`config.mk`:
```
export PLATFORM = asap7
export DESIGN_NAME = transform_mb_scheduler
export DESIGN_NICKNAME = d
export VERILOG_FILES = /design/src/rtl/transform_mb_scheduler_pkg.sv /design/src/rtl/transform_mb_seq_decode.sv /design/src/rtl/transform_mb_scheduler.sv
export SDC_FILE = /design/constraint.sdc
export NUM_CORES = 1
export LEC_CHECK = 0
export BUFFER_PORTS_ARGS = -buffer_cell BUFx4_ASAP7_75t_R
export CAP_MARGIN = 5
export CELL_PAD_IN_SITES_DETAIL_PLACEMENT = 0
export CELL_PAD_IN_SITES_GLOBAL_PLACEMENT = 2
export CORE_MARGIN = 0.75
export CORE_UTILIZATION = 37
export CORNER = BC
export DETAILED_ROUTE_END_ITERATION = 10
export PLACE_DENSITY = 0.77
export SLEW_MARGIN = 40
export SYNTH_ARGS = -nofsm -noshare
export SYNTH_HDL_FRONTEND = slang
export SYNTH_SLANG_ARGS = --single-unit
```
`constraint.sdc`:
```
# times in ps, capacitances in fF
create_clock -name clk -period 380 [get_ports clk]
set_clock_uncertainty 20 [all_clocks]
set_input_delay 76 -clock clk [delete_from_list [all_inputs] [get_ports clk]]
set_output_delay 76 -clock clk [all_outputs]
set_load 0.5 [all_outputs]
```
`src/rtl/transform_mb_scheduler_pkg.sv`:
```
// Shared definitions for the macroblock transform scheduler: residual class codes,
// item indices of the per-MB walk, watchdog limit and FSM state encoding.
package transform_mb_scheduler_pkg;

  localparam logic [3:0] RS_IDLE   = 4'd0;
  localparam logic [3:0] RS_I16DC  = 4'd1;
  localparam logic [3:0] RS_I16AC  = 4'd2;
  localparam logic [3:0] RS_LUMA   = 4'd3;
  localparam logic [3:0] RS_CDC_CB = 4'd4;
  localparam logic [3:0] RS_CDC_CR = 4'd5;
  localparam logic [3:0] RS_CAC_CB = 4'd6;
  localparam logic [3:0] RS_CAC_CR = 4'd7;

  localparam logic [4:0] ITEM_I16DC   = 5'd0;
  localparam logic [4:0] ITEM_LUMA0   = 5'd1;
  localparam logic [4:0] ITEM_LUMA15  = 5'd16;
  localparam logic [4:0] ITEM_CDC_CB  = 5'd17;
  localparam logic [4:0] ITEM_CDC_CR  = 5'd18;
  localparam logic [4:0] ITEM_CAC_CR0 = 5'd23;
  localparam logic [4:0] ITEM_LAST    = 5'd26;

  // Last watchdog value seen in WAIT_T before a timeout is declared (63rd cycle).
  localparam logic [5:0] WD_LIMIT = 6'd62;

  typedef enum logic [2:0] {
    StIdle  = 3'd0,
    StSom   = 3'd1,
    StFetch = 3'd2,
    StWaitT = 3'd3,
    StEmit  = 3'd4,
    StDone  = 3'd5
  } sched_state_e;

endpackage

```
`src/rtl/transform_mb_seq_decode.sv`:
```
// Combinational decode of an MB item index into residual class, block indices,
// skip decision and DC flag.
module transform_mb_seq_decode
  import transform_mb_scheduler_pkg::*;
(
  input  logic [4:0] i_item,
  input  logic       i_i16,
  input  logic [3:0] i_cbp_luma,
  input  logic [1:0] i_cbp_chroma,
  output logic [3:0] o_residual_state,
  output logic [3:0] o_luma_idx,
  output logic [1:0] o_chroma_idx,
  output logic       o_skip,
  output logic       o_is_dc
);

  logic [3:0] w_luma_off;
  logic [1:0] w_cac_off;
  logic       w_chroma_none;

  // Item 16 wraps to 15 and items 23..26 alias 19..22 in the low bits.
  assign w_luma_off    = i_item[3:0] - 4'd1;
  assign w_cac_off     = i_item[1:0] - 2'd3;
  assign w_chroma_none = (i_cbp_chroma == 2'd0);

  always_comb begin
    o_residual_state = RS_IDLE;
    o_luma_idx       = 4'd0;
    o_chroma_idx     = 2'd0;
    o_skip           = 1'b0;
    o_is_dc          = 1'b0;
    if (i_item == ITEM_I16DC) begin
      o_residual_state = RS_I16DC;
      o_skip           = ~i_i16;
      o_is_dc          = 1'b1;
    end else if (i_item <= ITEM_LUMA15) begin
      o_residual_state = i_i16 ? RS_I16AC : RS_LUMA;
      o_luma_idx       = w_luma_off;
      o_skip           = ~i_i16 & ~i_cbp_luma[w_luma_off[3:2]];
    end else if (i_item == ITEM_CDC_CB) begin
      o_residual_state = RS_CDC_CB;
      o_skip           = w_chroma_none;
      o_is_dc          = 1'b1;
    end else if (i_item == ITEM_CDC_CR) begin
      o_residual_state = RS_CDC_CR;
      o_skip           = w_chroma_none;
      o_is_dc          = 1'b1;
    end else if (i_item <= ITEM_LAST) begin
      o_residual_state = (i_item < ITEM_CAC_CR0) ? RS_CAC_CB : RS_CAC_CR;
      o_chroma_idx     = w_cac_off;
      o_skip           = w_chroma_none;
    end
  end

endmodule

```
`src/rtl/transform_mb_scheduler.sv`:
```
// Walks the 27 residual items of a macroblock, handshaking coefficients, the transform
// datapath and the downstream residual stage, with a sticky transform watchdog.
module transform_mb_scheduler
  import transform_mb_scheduler_pkg::*;
(
  input  logic       clk,
  input  logic       rst,
  input  logic       ena,
  input  logic       mb_start,
  input  logic       i16,
  input  logic [3:0] cbp_luma,
  input  logic [1:0] cbp_chroma,
  input  logic       coeff_rdy,
  output logic       coeff_ack,
  output logic       tr_start,
  input  logic       tr_valid,
  output logic       start_of_MB,
  output logic [3:0] residual_state,
  output logic [3:0] luma4x4BlkIdx_residual,
  output logic [1:0] chroma4x4BlkIdx_residual,
  output logic       out_valid,
  output logic       out_zero,
  input  logic       out_ready,
  output logic       busy,
  output logic       mb_done,
  output logic       err
);

  sched_state_e r_state, w_state_nxt;
  logic [4:0]   r_item, w_item_nxt;
  logic         r_i16;
  logic [3:0]   r_cbp_luma;
  logic [1:0]   r_cbp_chroma;
  logic [5:0]   r_wd;
  logic         r_err;
  logic         r_zero, w_zero_nxt;
  logic         w_latch, w_fire, w_timeout, w_advance;
  logic [3:0]   w_rs, w_luma_idx;
  logic [1:0]   w_chroma_idx;
  logic         w_skip, w_is_dc, w_in_item;

  transform_mb_seq_decode u_decode (
    .i_item          (r_item),
    .i_i16           (r_i16),
    .i_cbp_luma      (r_cbp_luma),
    .i_cbp_chroma    (r_cbp_chroma),
    .o_residual_state(w_rs),
    .o_luma_idx      (w_luma_idx),
    .o_chroma_idx    (w_chroma_idx),
    .o_skip          (w_skip),
    .o_is_dc         (w_is_dc)
  );

  always_comb begin
    w_state_nxt = r_state;
    w_item_nxt  = r_item;
    w_zero_nxt  = r_zero;
    w_latch     = 1'b0;
    w_fire      = 1'b0;
    w_timeout   = 1'b0;
    w_advance   = 1'b0;
    case (r_state)
      StIdle: begin
        if (mb_start) begin
          w_latch     = 1'b1;
          w_state_nxt = StSom;
        end
      end
      StSom: begin
        w_state_nxt = StFetch;
        w_item_nxt  = r_i16 ? ITEM_I16DC : ITEM_LUMA0;
      end
      StFetch: begin
        if (w_skip) begin
          if (w_is_dc) begin
            w_advance = 1'b1;
          end else begin
            w_zero_nxt  = 1'b1;
            w_state_nxt = StEmit;
          end
        end else if (coeff_rdy) begin
          w_fire      = 1'b1;
          w_state_nxt = StWaitT;
        end
      end
      StWaitT: begin
        // A watchdog expiry completes the item exactly like a late tr_valid.
        if (tr_valid || (r_wd == WD_LIMIT)) begin
          w_timeout = ~tr_valid;
          if (w_is_dc) begin
            w_advance = 1'b1;
          end else begin
            w_zero_nxt  = 1'b0;
            w_state_nxt = StEmit;
          end
        end
      end
      StEmit: begin
        if (out_ready) begin
          w_advance = 1'b1;
        end
      end
      StDone: begin
        w_state_nxt = StIdle;
        w_item_nxt  = ITEM_I16DC;
      end
      default: begin
        w_state_nxt = StIdle;
      end
    endcase
    if (w_advance) begin
      if (r_item == ITEM_LAST) begin
        w_state_nxt = StDone;
      end else begin
        w_state_nxt = StFetch;
        w_item_nxt  = r_item + 5'd1;
      end
    end
  end

  always_ff @(posedge clk or posedge rst) begin
    if (rst) begin
      r_state      <= StIdle;
      r_item       <= ITEM_I16DC;
      r_i16        <= 1'b0;
      r_cbp_luma   <= 4'd0;
      r_cbp_chroma <= 2'd0;
      r_wd         <= 6'd0;
      r_err        <= 1'b0;
      r_zero       <= 1'b0;
    end else if (ena) begin
      r_state <= w_state_nxt;
      r_item  <= w_item_nxt;
      r_zero  <= w_zero_nxt;
      if (w_latch) begin
        r_i16        <= i16;
        r_cbp_luma   <= cbp_luma;
        r_cbp_chroma <= cbp_chroma;
      end
      if (w_fire) begin
        r_wd <= 6'd0;
      end else if (r_state == StWaitT) begin
        r_wd <= r_wd + 6'd1;
      end
      if (w_timeout) begin
        r_err <= 1'b1;
      end
    end
  end

  assign w_in_item = (r_state == StFetch) || (r_state == StWaitT) || (r_state == StEmit);

  assign coeff_ack                = ena & w_fire;
  assign tr_start                 = ena & w_fire;
  assign start_of_MB              = ena & (r_state == StSom);
  assign mb_done                  = ena & (r_state == StDone);
  assign out_valid                = (r_state == StEmit);
  assign out_zero                 = out_valid & r_zero;
  assign busy                     = (r_state != StIdle);
  assign err                      = r_err;
  assign residual_state           = w_in_item ? w_rs : RS_IDLE;
  assign luma4x4BlkIdx_residual   = w_in_item ? w_luma_idx : 4'd0;
  assign chroma4x4BlkIdx_residual = w_in_item ? w_chroma_idx : 2'd0;

endmodule

```
==> results of run 1 <==
==> power by group through the flow <==
| stage | sequential, W | clock (W) | combinational, W |
|---|---|---|---|
| after floorplan | 0.000162 | 0 | 0.000385 |
| after global placement | 0.000191 | 0 | 0.000413 |
| after detailed placement | 0.000191 | 0 | 0.000412 |
| after CTS | 0.000188 | 0.0000610 | 0.000414 |
| after global routing | 0.000187 | 0.0000634 | 0.000448 |
| final | 0.000182 | 0.0000593 | 0.000426 |
==> sequential cells by signal, summed over array words and instances (netlist names) <==
name,count
r_item,5
r_wd,6
r_zero,1
r_cbp_luma,4
r_cbp_chroma,2
r_i16,1
err,1
r_state,3
==> per-layer routing <==
layer | track usage | vias up
M1 | - | 874
M2 | 0.177 | 1247
M3 | 0.138 | 88
M4 | 0.0154 | 17
M5 | 0.0195 | 0
M6 | 0 | 0
M7 | 0 | -
==> layout make-up <==
| type | instances | area [µm²] |
|---|---|---|
| fillers | 430 | 41.6 |
| multi-input cells | 166 | 17.6 |
| flip-flops and latches | 23 | 8.72 |
| repair buffers | 37 | 3.67 |
| well taps | 64 | 1.87 |
| tie cells | 24 | 1.05 |
| inverters | 23 | 1.01 |
| clock buffers | 4 | 0.452 |
==> worst register-to-register path, stage by stage (launching register included) <==
cell,delay (ps)
DFFASRHQNx1,50
BUFx3,23
AND4x2,36
OA21x2,19
OA21x2,20
AND3x1,21
OA31x2,36
AND3x1,26
AO221x2,18
==> cell usage after synthesis, drive strengths merged, types with 3 or more instances <==
| cell | instances | area (µm²) |
|---|---|---|
| AO32 | 4 | 0.467 |
| OR4 | 3 | 0.306 |
| BUF | 15 | 1.41 |
| XNOR2 | 5 | 0.802 |
| OA21 | 14 | 1.43 |
| OR3 | 9 | 0.787 |
| AND3 | 19 | 1.66 |
| DFFASRHQN | 23 | 8.72 |
| AND2 | 15 | 1.31 |
| AO21 | 16 | 1.40 |
| AO221 | 5 | 0.773 |
| OR2 | 7 | 0.642 |
| AOI211 | 3 | 0.525 |
| AND4 | 6 | 0.627 |
| NAND2 | 22 | 1.92 |
| AOI21 | 5 | 0.583 |
| INV | 23 | 1.01 |
| NOR2 | 9 | 0.787 |
| OAI21 | 6 | 0.700 |
==> worst paths after layout <==
kind | from | endpoint | slack [ps] | cells after the start
setup / recovery | r_item[0]$_DFFE_PP0P_ | tr_start | 13 | 7
hold / removal | err$_DFFE_PP0P_ | err$_DFFE_PP0P_ | 17 | 1
setup reg to reg | r_item[3]$_DFFE_PP0P_ | r_state[1]$_DFFE_PP0P_ | 101 | 8
hold reg to reg | err$_DFFE_PP0P_ | err$_DFFE_PP0P_ | 17 | 1
max in group asynchronous | rst | r_item[4]$_DFFE_PP0P_ | 260 | 2
min in group asynchronous | rst | r_wd[1]$_DFFE_PP0P_ | 56 | 2
==> repair_timing <==
action                                  in CTS  in global routing
gates resized for setup                      0                  0
hold buffers                                 0                  0
setup buffers                                0                  4
endpoints found under the hold margin        0                  0
endpoints found under the setup margin       0                  2
==> kinds of logic (layout without fill, tap and decap cells) <==
group                  count (synthesis)  count (layout)  synth area share
AO/OA/AOI/OAI                         65              65             0.276
XOR/XNOR                               6               6            0.0333
buffers and inverters                 38              64            0.0838
flip-flops                            23              23             0.302
other                                  2              24           0.00303
AND/OR/NAND/NOR                       95              95             0.302
==> per-stage QoR <==
stage                util  std cells
floorplan               -        251
detailed placement  0.442        333
global route        0.452        341
CTS                 0.448        337
global placement    0.442        333
finish              0.452        341
==> results_dict.tcl, run 1 <==
set metrics [dict create \
    status "completed" \
    async_flop_share 1.00 \
    first_pass_iters 2 \
    ys_ff_latch 23 \
    cts_sinks 23 \
    max-slew-margin-rel 0.544 \
    crit_chain "AND2x2, OR3x1, AO21x1, NAND3x1, AND5x1, AND2x2, BUFx4" \
    cts.path.max_buffers 2 \
    hold_slack_ps 17.4 \
    final_cell_mix "30 x BUFx4, 23 x INVx1, 23 x DFFASRHQNx1, 23 x TIEHIx1, 22 x NAND2x1" \
    wl_per_cell_um 1.80 \
    yosys_warnings 1 \
    place_congestion 0.569 \
    finalSetupViolCount 0 \
    antenna_left 0 \
    p_leak_nw 19.5 \
    worst_slack_ps 13.4 \
    syn_avg_cell_area_um2 0.126 \
    dp_hpwl_um 455 \
    pre_cts_ws_ps 50.9 \
    power_frac_seq 0.273 \
    fin_area_um2 34.4 \
    clk_latency_ps 37 \
    wl_um 614 \
    start_kind "flip-flop" \
    wl_m4_um 31 \
    fmaxAchievable_mhz 2730 \
    critPathSlowestCell "DFFASRHQNx1" \
    final_common_cell "BUFx4" \
    num-nets-final 292 \
    dr.max_layer_used "M5" \
    dr_wl_m3_um 292 \
    period_share 0.965 \
    yosysSeqAreaShare 0.302 \
    max_slew.worst_pin.slew_ps 146 \
    required_ps 284 \
    power_density_nw_per_um2 19400 \
    grt_pass1_vias 2025 \
    vias 2226 \
    layout_min_cycle_time_ps 367 \
    die_y_um 10.3 \
    m2_length_um 275 \
    antennaDiodeCount 0 \
    via_per_inst 6.53 \
    gr-usage-all-layers 0.0720 \
    start_util 0.380 \
    endpoint_kind "output port" \
    ys_types 39 \
    syn_inst 229 \
    cts_tree "done" \
    drc_errors 0 \
    power_w 0.000667 \
    worst-path-buf-inv 1 \
    path_delay_family "simple AND/OR/NAND/NOR gates" \
    worstPathArrival_ps 271 \
    ios 32 \
    gr-total-overflow 0 \
    io_buffer_count 30 \
    grt_setup_unrepaired "no" \
    die_w_um 10.3 \
    synth_top_flop_cell "DFFASRHQNx1" \
    layout-drive-gt1-share 0.343 \
    die_area_um2 107 \
    combPwrFrac 0.638 \
    maxSlewViolCount 0 \
    clkPwrFrac 0.089 \
    cts_htree_levels 1 \
    drt_iter0_drc 43 \
    cpMostUsedCell "AND2x2" \
    hold_path_class "flip-flop to flip-flop" \
    row_count 32 \
    netSwitchingFraction 0.424 \
    place_area_um2 33.6 \
    ir_drop_mv 3.54 \
    hold_viol 0 \
    crit_type "flip-flop to output port" \
    areaGrowthSynthToFinish_pct 19.2 \
    max_stage_delay_ps 67 \
    switchingPower_w 0.000283 \
    clk_pin_slew_worst_paths_ps 31 \
    grt_max_degree 24 \
    grt_pass1_wl_mm 1.01 \
    p_int_w 0.000384 \
    setup-tns-final_ps 0 \
    worstPathMaxFanout 8 \
    coreArea_um2 76.0 \
    drv_cap 0 \
    cts_made_buffers 3 \
    synth_area_um2 28.9 \
    cts_root_buf "BUFx2" \
]
Power figures use the tool's default switching activity.
==> inputs of run 2 (changes only) <==
--- a/config.mk
+++ b/config.mk
@@ -7,13 +7,11 @@
 export LEC_CHECK = 0
 export BUFFER_PORTS_ARGS = -buffer_cell BUFx4_ASAP7_75t_R
 export CAP_MARGIN = 5
-export CELL_PAD_IN_SITES_DETAIL_PLACEMENT = 0
-export CELL_PAD_IN_SITES_GLOBAL_PLACEMENT = 2
 export CORE_MARGIN = 0.75
-export CORE_UTILIZATION = 37
+export CORE_UTILIZATION = 41
 export CORNER = BC
 export DETAILED_ROUTE_END_ITERATION = 10
-export PLACE_DENSITY = 0.77
+export PLACE_DENSITY = 0.58
 export SLEW_MARGIN = 40
 export SYNTH_ARGS = -nofsm -noshare
 export SYNTH_HDL_FRONTEND = slang
==> results_dict.tcl, run 2 (synthesis gave the netlist of run 1 again) <==
set metrics [dict create \
    status "completed" \
    crit_chain "INVx1, OR3x1, AO21x1, NAND3x1, AND5x1, AND2x2, BUFx4" \
    fmaxAchievable_mhz 2740 \
    gr-total-overflow 0 \
    cts_sinks 23 \
    switchingPower_w 0.000281 \
    worstPathArrival_ps 268 \
    wl_per_cell_um 1.74 \
    combPwrFrac 0.637 \
    endpoint_kind "output port" \
    power_frac_seq 0.275 \
    via_per_inst 6.66 \
    ir_drop_mv 3.85 \
    antennaDiodeCount 0 \
    row_count 30 \
    path_delay_family "simple AND/OR/NAND/NOR gates" \
    wl_um 587 \
    worstPathMaxFanout 8 \
    cts_root_buf "BUFx2" \
    largest-register "r_wd" \
    antenna_left 0 \
    maxSlewViolCount 0 \
    nFillCells 376 \
    hold_viol 0 \
    cts_made_buffers 3 \
    cp-endpoint "tr_start" \
    clk_pin_slew_worst_paths_ps 31 \
    crit_type "flip-flop to output port" \
    wl_m4_um 44 \
    register_area_um2 8.72 \
    place_area_um2 33.5 \
    dr_wl_m3_um 270 \
    dr.max_layer_used "M5" \
    reg_top3 "r_wd: 6 flops, r_item: 5 flops, r_cbp_luma: 4 flops" \
    worstReg2RegStart "r_item[0]$_DFFE_PP0P_" \
    start_util 0.426 \
    vias 2244 \
    place_congestion 0.578 \
    num-nets-final 292 \
    grt_pass1_vias 2054 \
    die_w_um 9.89 \
    layout-drive-gt1-share 0.343 \
    multi_input_area_um2 17.6 \
    cts_tree "done" \
    io_buffer_count 30 \
    hold_path_class "flip-flop to flip-flop" \
    reg2reg_depth 8 \
    reg2reg_to "r_item[3]$_DFFE_PP0P_" \
    hold_slack_ps 17.5 \
    first_pass_iters 2 \
    cts_htree_levels 1 \
    p_int_w 0.000385 \
    start_kind "flip-flop" \
    grt_pass1_wl_um 957 \
    drt_iter0_drc 50 \
    setup-tns-final_ps 0 \
    final_cell_mix "30 x BUFx4, 23 x INVx1, 23 x DFFASRHQNx1, 23 x TIEHIx1, 22 x NAND2x1" \
    gr-usage-all-layers 0.0750 \
    drc_errors 0 \
    largest_reg_flops 6 \
    layout_min_cycle_time_ps 364 \
    clkPwrFrac 0.088 \
    hp-start "err$_DFFE_PP0P_" \
    critPathSlowestCell "DFFASRHQNx1" \
    netSwitchingFraction 0.421 \
    worst_slack_ps 15.6 \
    p_leak_nw 19.4 \
    grt_setup_unrepaired "no" \
    reg2reg_slack_ps 102 \
    final_common_cell "BUFx4" \
    cts.path.max_buffers 2 \
    pre_cts_ws_ps 50.7 \
    drv_cap 0 \
    finalSetupViolCount 0 \
    min_path_cells 1 \
    m2_length_um 259 \
    power_density_nw_per_um2 19400 \
    cts.repair.resized 0 \
    period_share 0.959 \
    max-slew-margin-rel 0.561 \
    grt_max_degree 24 \
    areaGrowthSynthToFinish_pct 18.8 \
    ios 32 \
    coreArea_um2 67.8 \
    max_stage_delay_ps 58 \
    max_slew.worst_pin.slew_ps 140 \
    clk_latency_ps 37 \
    worst-path-buf-inv 2 \
    worstSetupPathDepth 7 \
    crit_start "r_item[3]$_DFFE_PP0P_" \
    required_ps 284 \
    dp_hpwl_um 454 \
    fin_area_um2 34.3 \
    die_y_um 9.89 \
    die_area_um2 97.8 \
]
[run 2: cell counts in the layout (fill, tap and decap cells not counted)]
Identical to the previous run, type by type.
[run 2: metal layers]
layer / vias up / track usage
M5: 0 / 0.0160
M3: 130 / 0.139
M7: - / 0
M1: 874 / -
M6: 0 / 0
M2: 1220 / 0.193
M4: 20 / 0.0174
[run 2: how the worst min path moves through the flow]
stage                                 end  slack (ps)
after global placement    err$_DFFE_PP0P_          17
after floorplan           err$_DFFE_PP0P_          16
after CTS                 err$_DFFE_PP0P_          18
after global routing      err$_DFFE_PP0P_          20
after detailed placement  err$_DFFE_PP0P_          18
final                     err$_DFFE_PP0P_          18
[run 2: through the flow]
step            util  total power (W)  instances
6_report       0.506         0.000666        337
5_1_grt        0.506         0.000695        337
4_1_cts        0.501         0.000659        333
3_5_place_dp   0.494         0.000601        329
3_3_place_gp   0.494         0.000602        329
2_1_floorplan      -         0.000548        251
[run 2: layout make-up]
class / count / area share
repair buffers: 37 / 0.107
well taps: 60 / 0.0510
flip-flops and latches: 23 / 0.254
inverters: 23 / 0.0293
clock buffers: 4 / 0.0132
tie cells: 24 / 0.0306
multi-input cells: 166 / 0.514
[run 2: repair_timing]
action / in CTS / in global routing
setup buffers: 0 / 4
hold buffers: 0 / 0
setup endpoints to repair: 0 / 2
[run 2: power by group through the flow]
stage	combinational, W	sequential [W]	clock, W
3_3_place_gp	0.000411	0.000191	0
2_1_floorplan	0.000385	0.000162	0
3_5_place_dp	0.000410	0.000191	0
6_report	0.000424	0.000183	0.0000584
4_1_cts	0.000411	0.000188	0.0000600
5_1_grt	0.000444	0.000188	0.0000627
==> inputs of run 3 (changes only) <==
==> constraint.sdc (replaced) <==
# times in ps, capacitances in fF
create_clock -name clk -period 380 [get_ports clk]
set_clock_uncertainty 20 [all_clocks]
set_input_delay 19 -clock clk [delete_from_list [all_inputs] [get_ports clk]]
set_output_delay 19 -clock clk [all_outputs]
set_load 0.5 [all_outputs]
==> results_dict.tcl, run 3 (synthesis gave the netlist of run 1 again) <==
set metrics [dict create \
    status "finished with violations" \
    violations "hold timing" \
    fin_area_um2 35.0 \
    final_cell_mix "30 x BUFx4, 23 x INVx1, 23 x BUFx2, 23 x DFFASRHQNx1, 23 x TIEHIx1" \
    period_share 0.881 \
    max_slew.worst_pin.slew_ps 146 \
    start_util 0.426 \
    switchingPower_w 0.000278 \
    clk_pin_slew_worst_paths_ps 31 \
    largest-register "r_wd" \
    cts_made_buffers 3 \
    cts_root_buf "BUFx2" \
    wl_per_cell_um 1.67 \
    largest_reg_flops 6 \
    cts_tree "done" \
    gr-usage-all-layers 0.0735 \
    hold_slack_ps -0.941 \
    antennaDiodeCount 0 \
    m2_length_um 259 \
    clk_latency_ps 37 \
    via_per_inst 6.59 \
    grt_pass1_vias 2063 \
    place_area_um2 33.3 \
    cts_sinks 23 \
    clkPwrFrac 0.066 \
    ios 32 \
    pre_cts_ws_ps 86.3 \
    cts.repair.resized 0 \
    drt_iter0_drc 63 \
    crit_type "flip-flop to output port" \
    multi_input_area_um2 17.6 \
    fmaxAchievable_mhz 2990 \
    grt_setup_unrepaired "no" \
    reg_top3 "r_wd: 6 flops, r_item: 5 flops, r_cbp_luma: 4 flops" \
    coreArea_um2 67.8 \
    wl_um 585 \
    nFillCells 388 \
    io_buffer_count 30 \
    max-slew-margin-rel 0.543 \
    netSwitchingFraction 0.432 \
    grt_max_degree 24 \
    endpoint_kind "output port" \
    setup-tns-final_ps 0 \
    die_y_um 9.89 \
    layout-drive-gt1-share 0.372 \
    start_kind "flip-flop" \
    dr.max_layer_used "M5" \
    vias 2308 \
    p_leak_nw 19.4 \
    num-nets-final 305 \
    ir_drop_mv 3.76 \
    antenna_left 0 \
    maxSlewViolCount 0 \
    required_ps 341 \
    power_frac_seq 0.298 \
    row_count 30 \
    worstPathArrival_ps 296 \
    p_int_w 0.000365 \
    power_density_nw_per_um2 18400 \
    first_pass_iters 3 \
    combPwrFrac 0.636 \
    cts.path.max_buffers 2 \
    worst_slack_ps 45.1 \
    finalSetupViolCount 0 \
    areaGrowthSynthToFinish_pct 21.2 \
    place_congestion 0.560 \
    gr-total-overflow 0 \
    dr_wl_m3_um 276 \
    hold_viol 4 \
    drc_errors 0 \
    cts_htree_levels 1 \
    wl_m4_um 38 \
    drv_cap 0 \
    hold_path_class "primary input to async pin" \
    die_area_um2 97.8 \
    layout_min_cycle_time_ps 335 \
    dp_hpwl_um 431 \
    reg2reg_depth 7 \
    final_common_cell "BUFx4" \
    die_w_um 9.89 \
    worstPathMaxFanout 15 \
    grt_pass1_wl_um 949 \
    register_area_um2 8.72 \
]
-- run 3: path summary, 6_finish.rpt --
check	end	start	slack [ps]
worst max-delay path	tr_start	r_item[0]$_DFFE_PP0P_	45
worst min-delay path	r_wd[4]$_DFFE_PP0P_	rst	-0.9
worst max register to register	r_state[1]$_DFFE_PP0P_	r_item[0]$_DFFE_PP0P_	81
worst min register to register	r_zero$_DFFE_PP0P_	r_zero$_DFFE_PP0P_	19
max in group asynchronous	r_cbp_chroma[1]$_DFFE_PP0P_	rst	316
min in group clk	r_wd[2]$_DFFE_PP0P_	coeff_rdy	0.7
-- run 3: critical path, cell delays in order, from the launching register on --
cell	delay [ps]
DFFASRHQNx1	81
AND2x2	34
OR3x1	21
AO21x1	22
NAND3x1	22
AND5x1	36
AND2x2	21
BUFx4	18
-- run 3: power groups by stage --
stage	registers [W]	clock network [W]	logic (W)
2_1_floorplan	0.000162	0	0.000385
3_3_place_gp	0.000193	0	0.000404
3_5_place_dp	0.000194	0	0.000405
4_1_cts	0.000191	0.0000436	0.000409
5_1_grt	0.000196	0.0000458	0.000428
6_report	0.000191	0.0000426	0.000408
-- run 3: stage by stage --
stage / util / std cells / hold WS (ps) / power, W
after floorplan: - / 251 / -5.70 / 0.000548
after global placement: 0.491 / 327 / 13.0 / 0.000598
after detailed placement: 0.491 / 327 / 13.0 / 0.000598
after CTS: 0.515 / 349 / 0.00936 / 0.000644
after global routing: 0.516 / 350 / 0.538 / 0.000669
final: 0.516 / 350 / -0.941 / 0.000642
-- run 3: cell type report --
| type | instances | share of cell area |
|---|---|---|
| Tie cell | 24 | 0.0300 |
| Timing Repair Buffer | 50 | 0.130 |
| Inverter | 23 | 0.0288 |
| Sequential cell | 23 | 0.249 |
| Clock buffer | 4 | 0.00833 |
| Tap cell | 60 | 0.0500 |
| Multi-Input combinational cell | 166 | 0.504 |
-- run 3: repair_timing --
item	CTS	global route
hold buffers	18	1
setup endpoints to repair	0	0
setup buffers	0	0
hold endpoints to repair	10	1
-- run 3: routing by layer --
metal,GRT usage,vias up
M3,0.141,97
M7,0,-
M6,0,0
M2,0.184,1292
M5,0.0125,0
M4,0.0207,19
M1,-,900
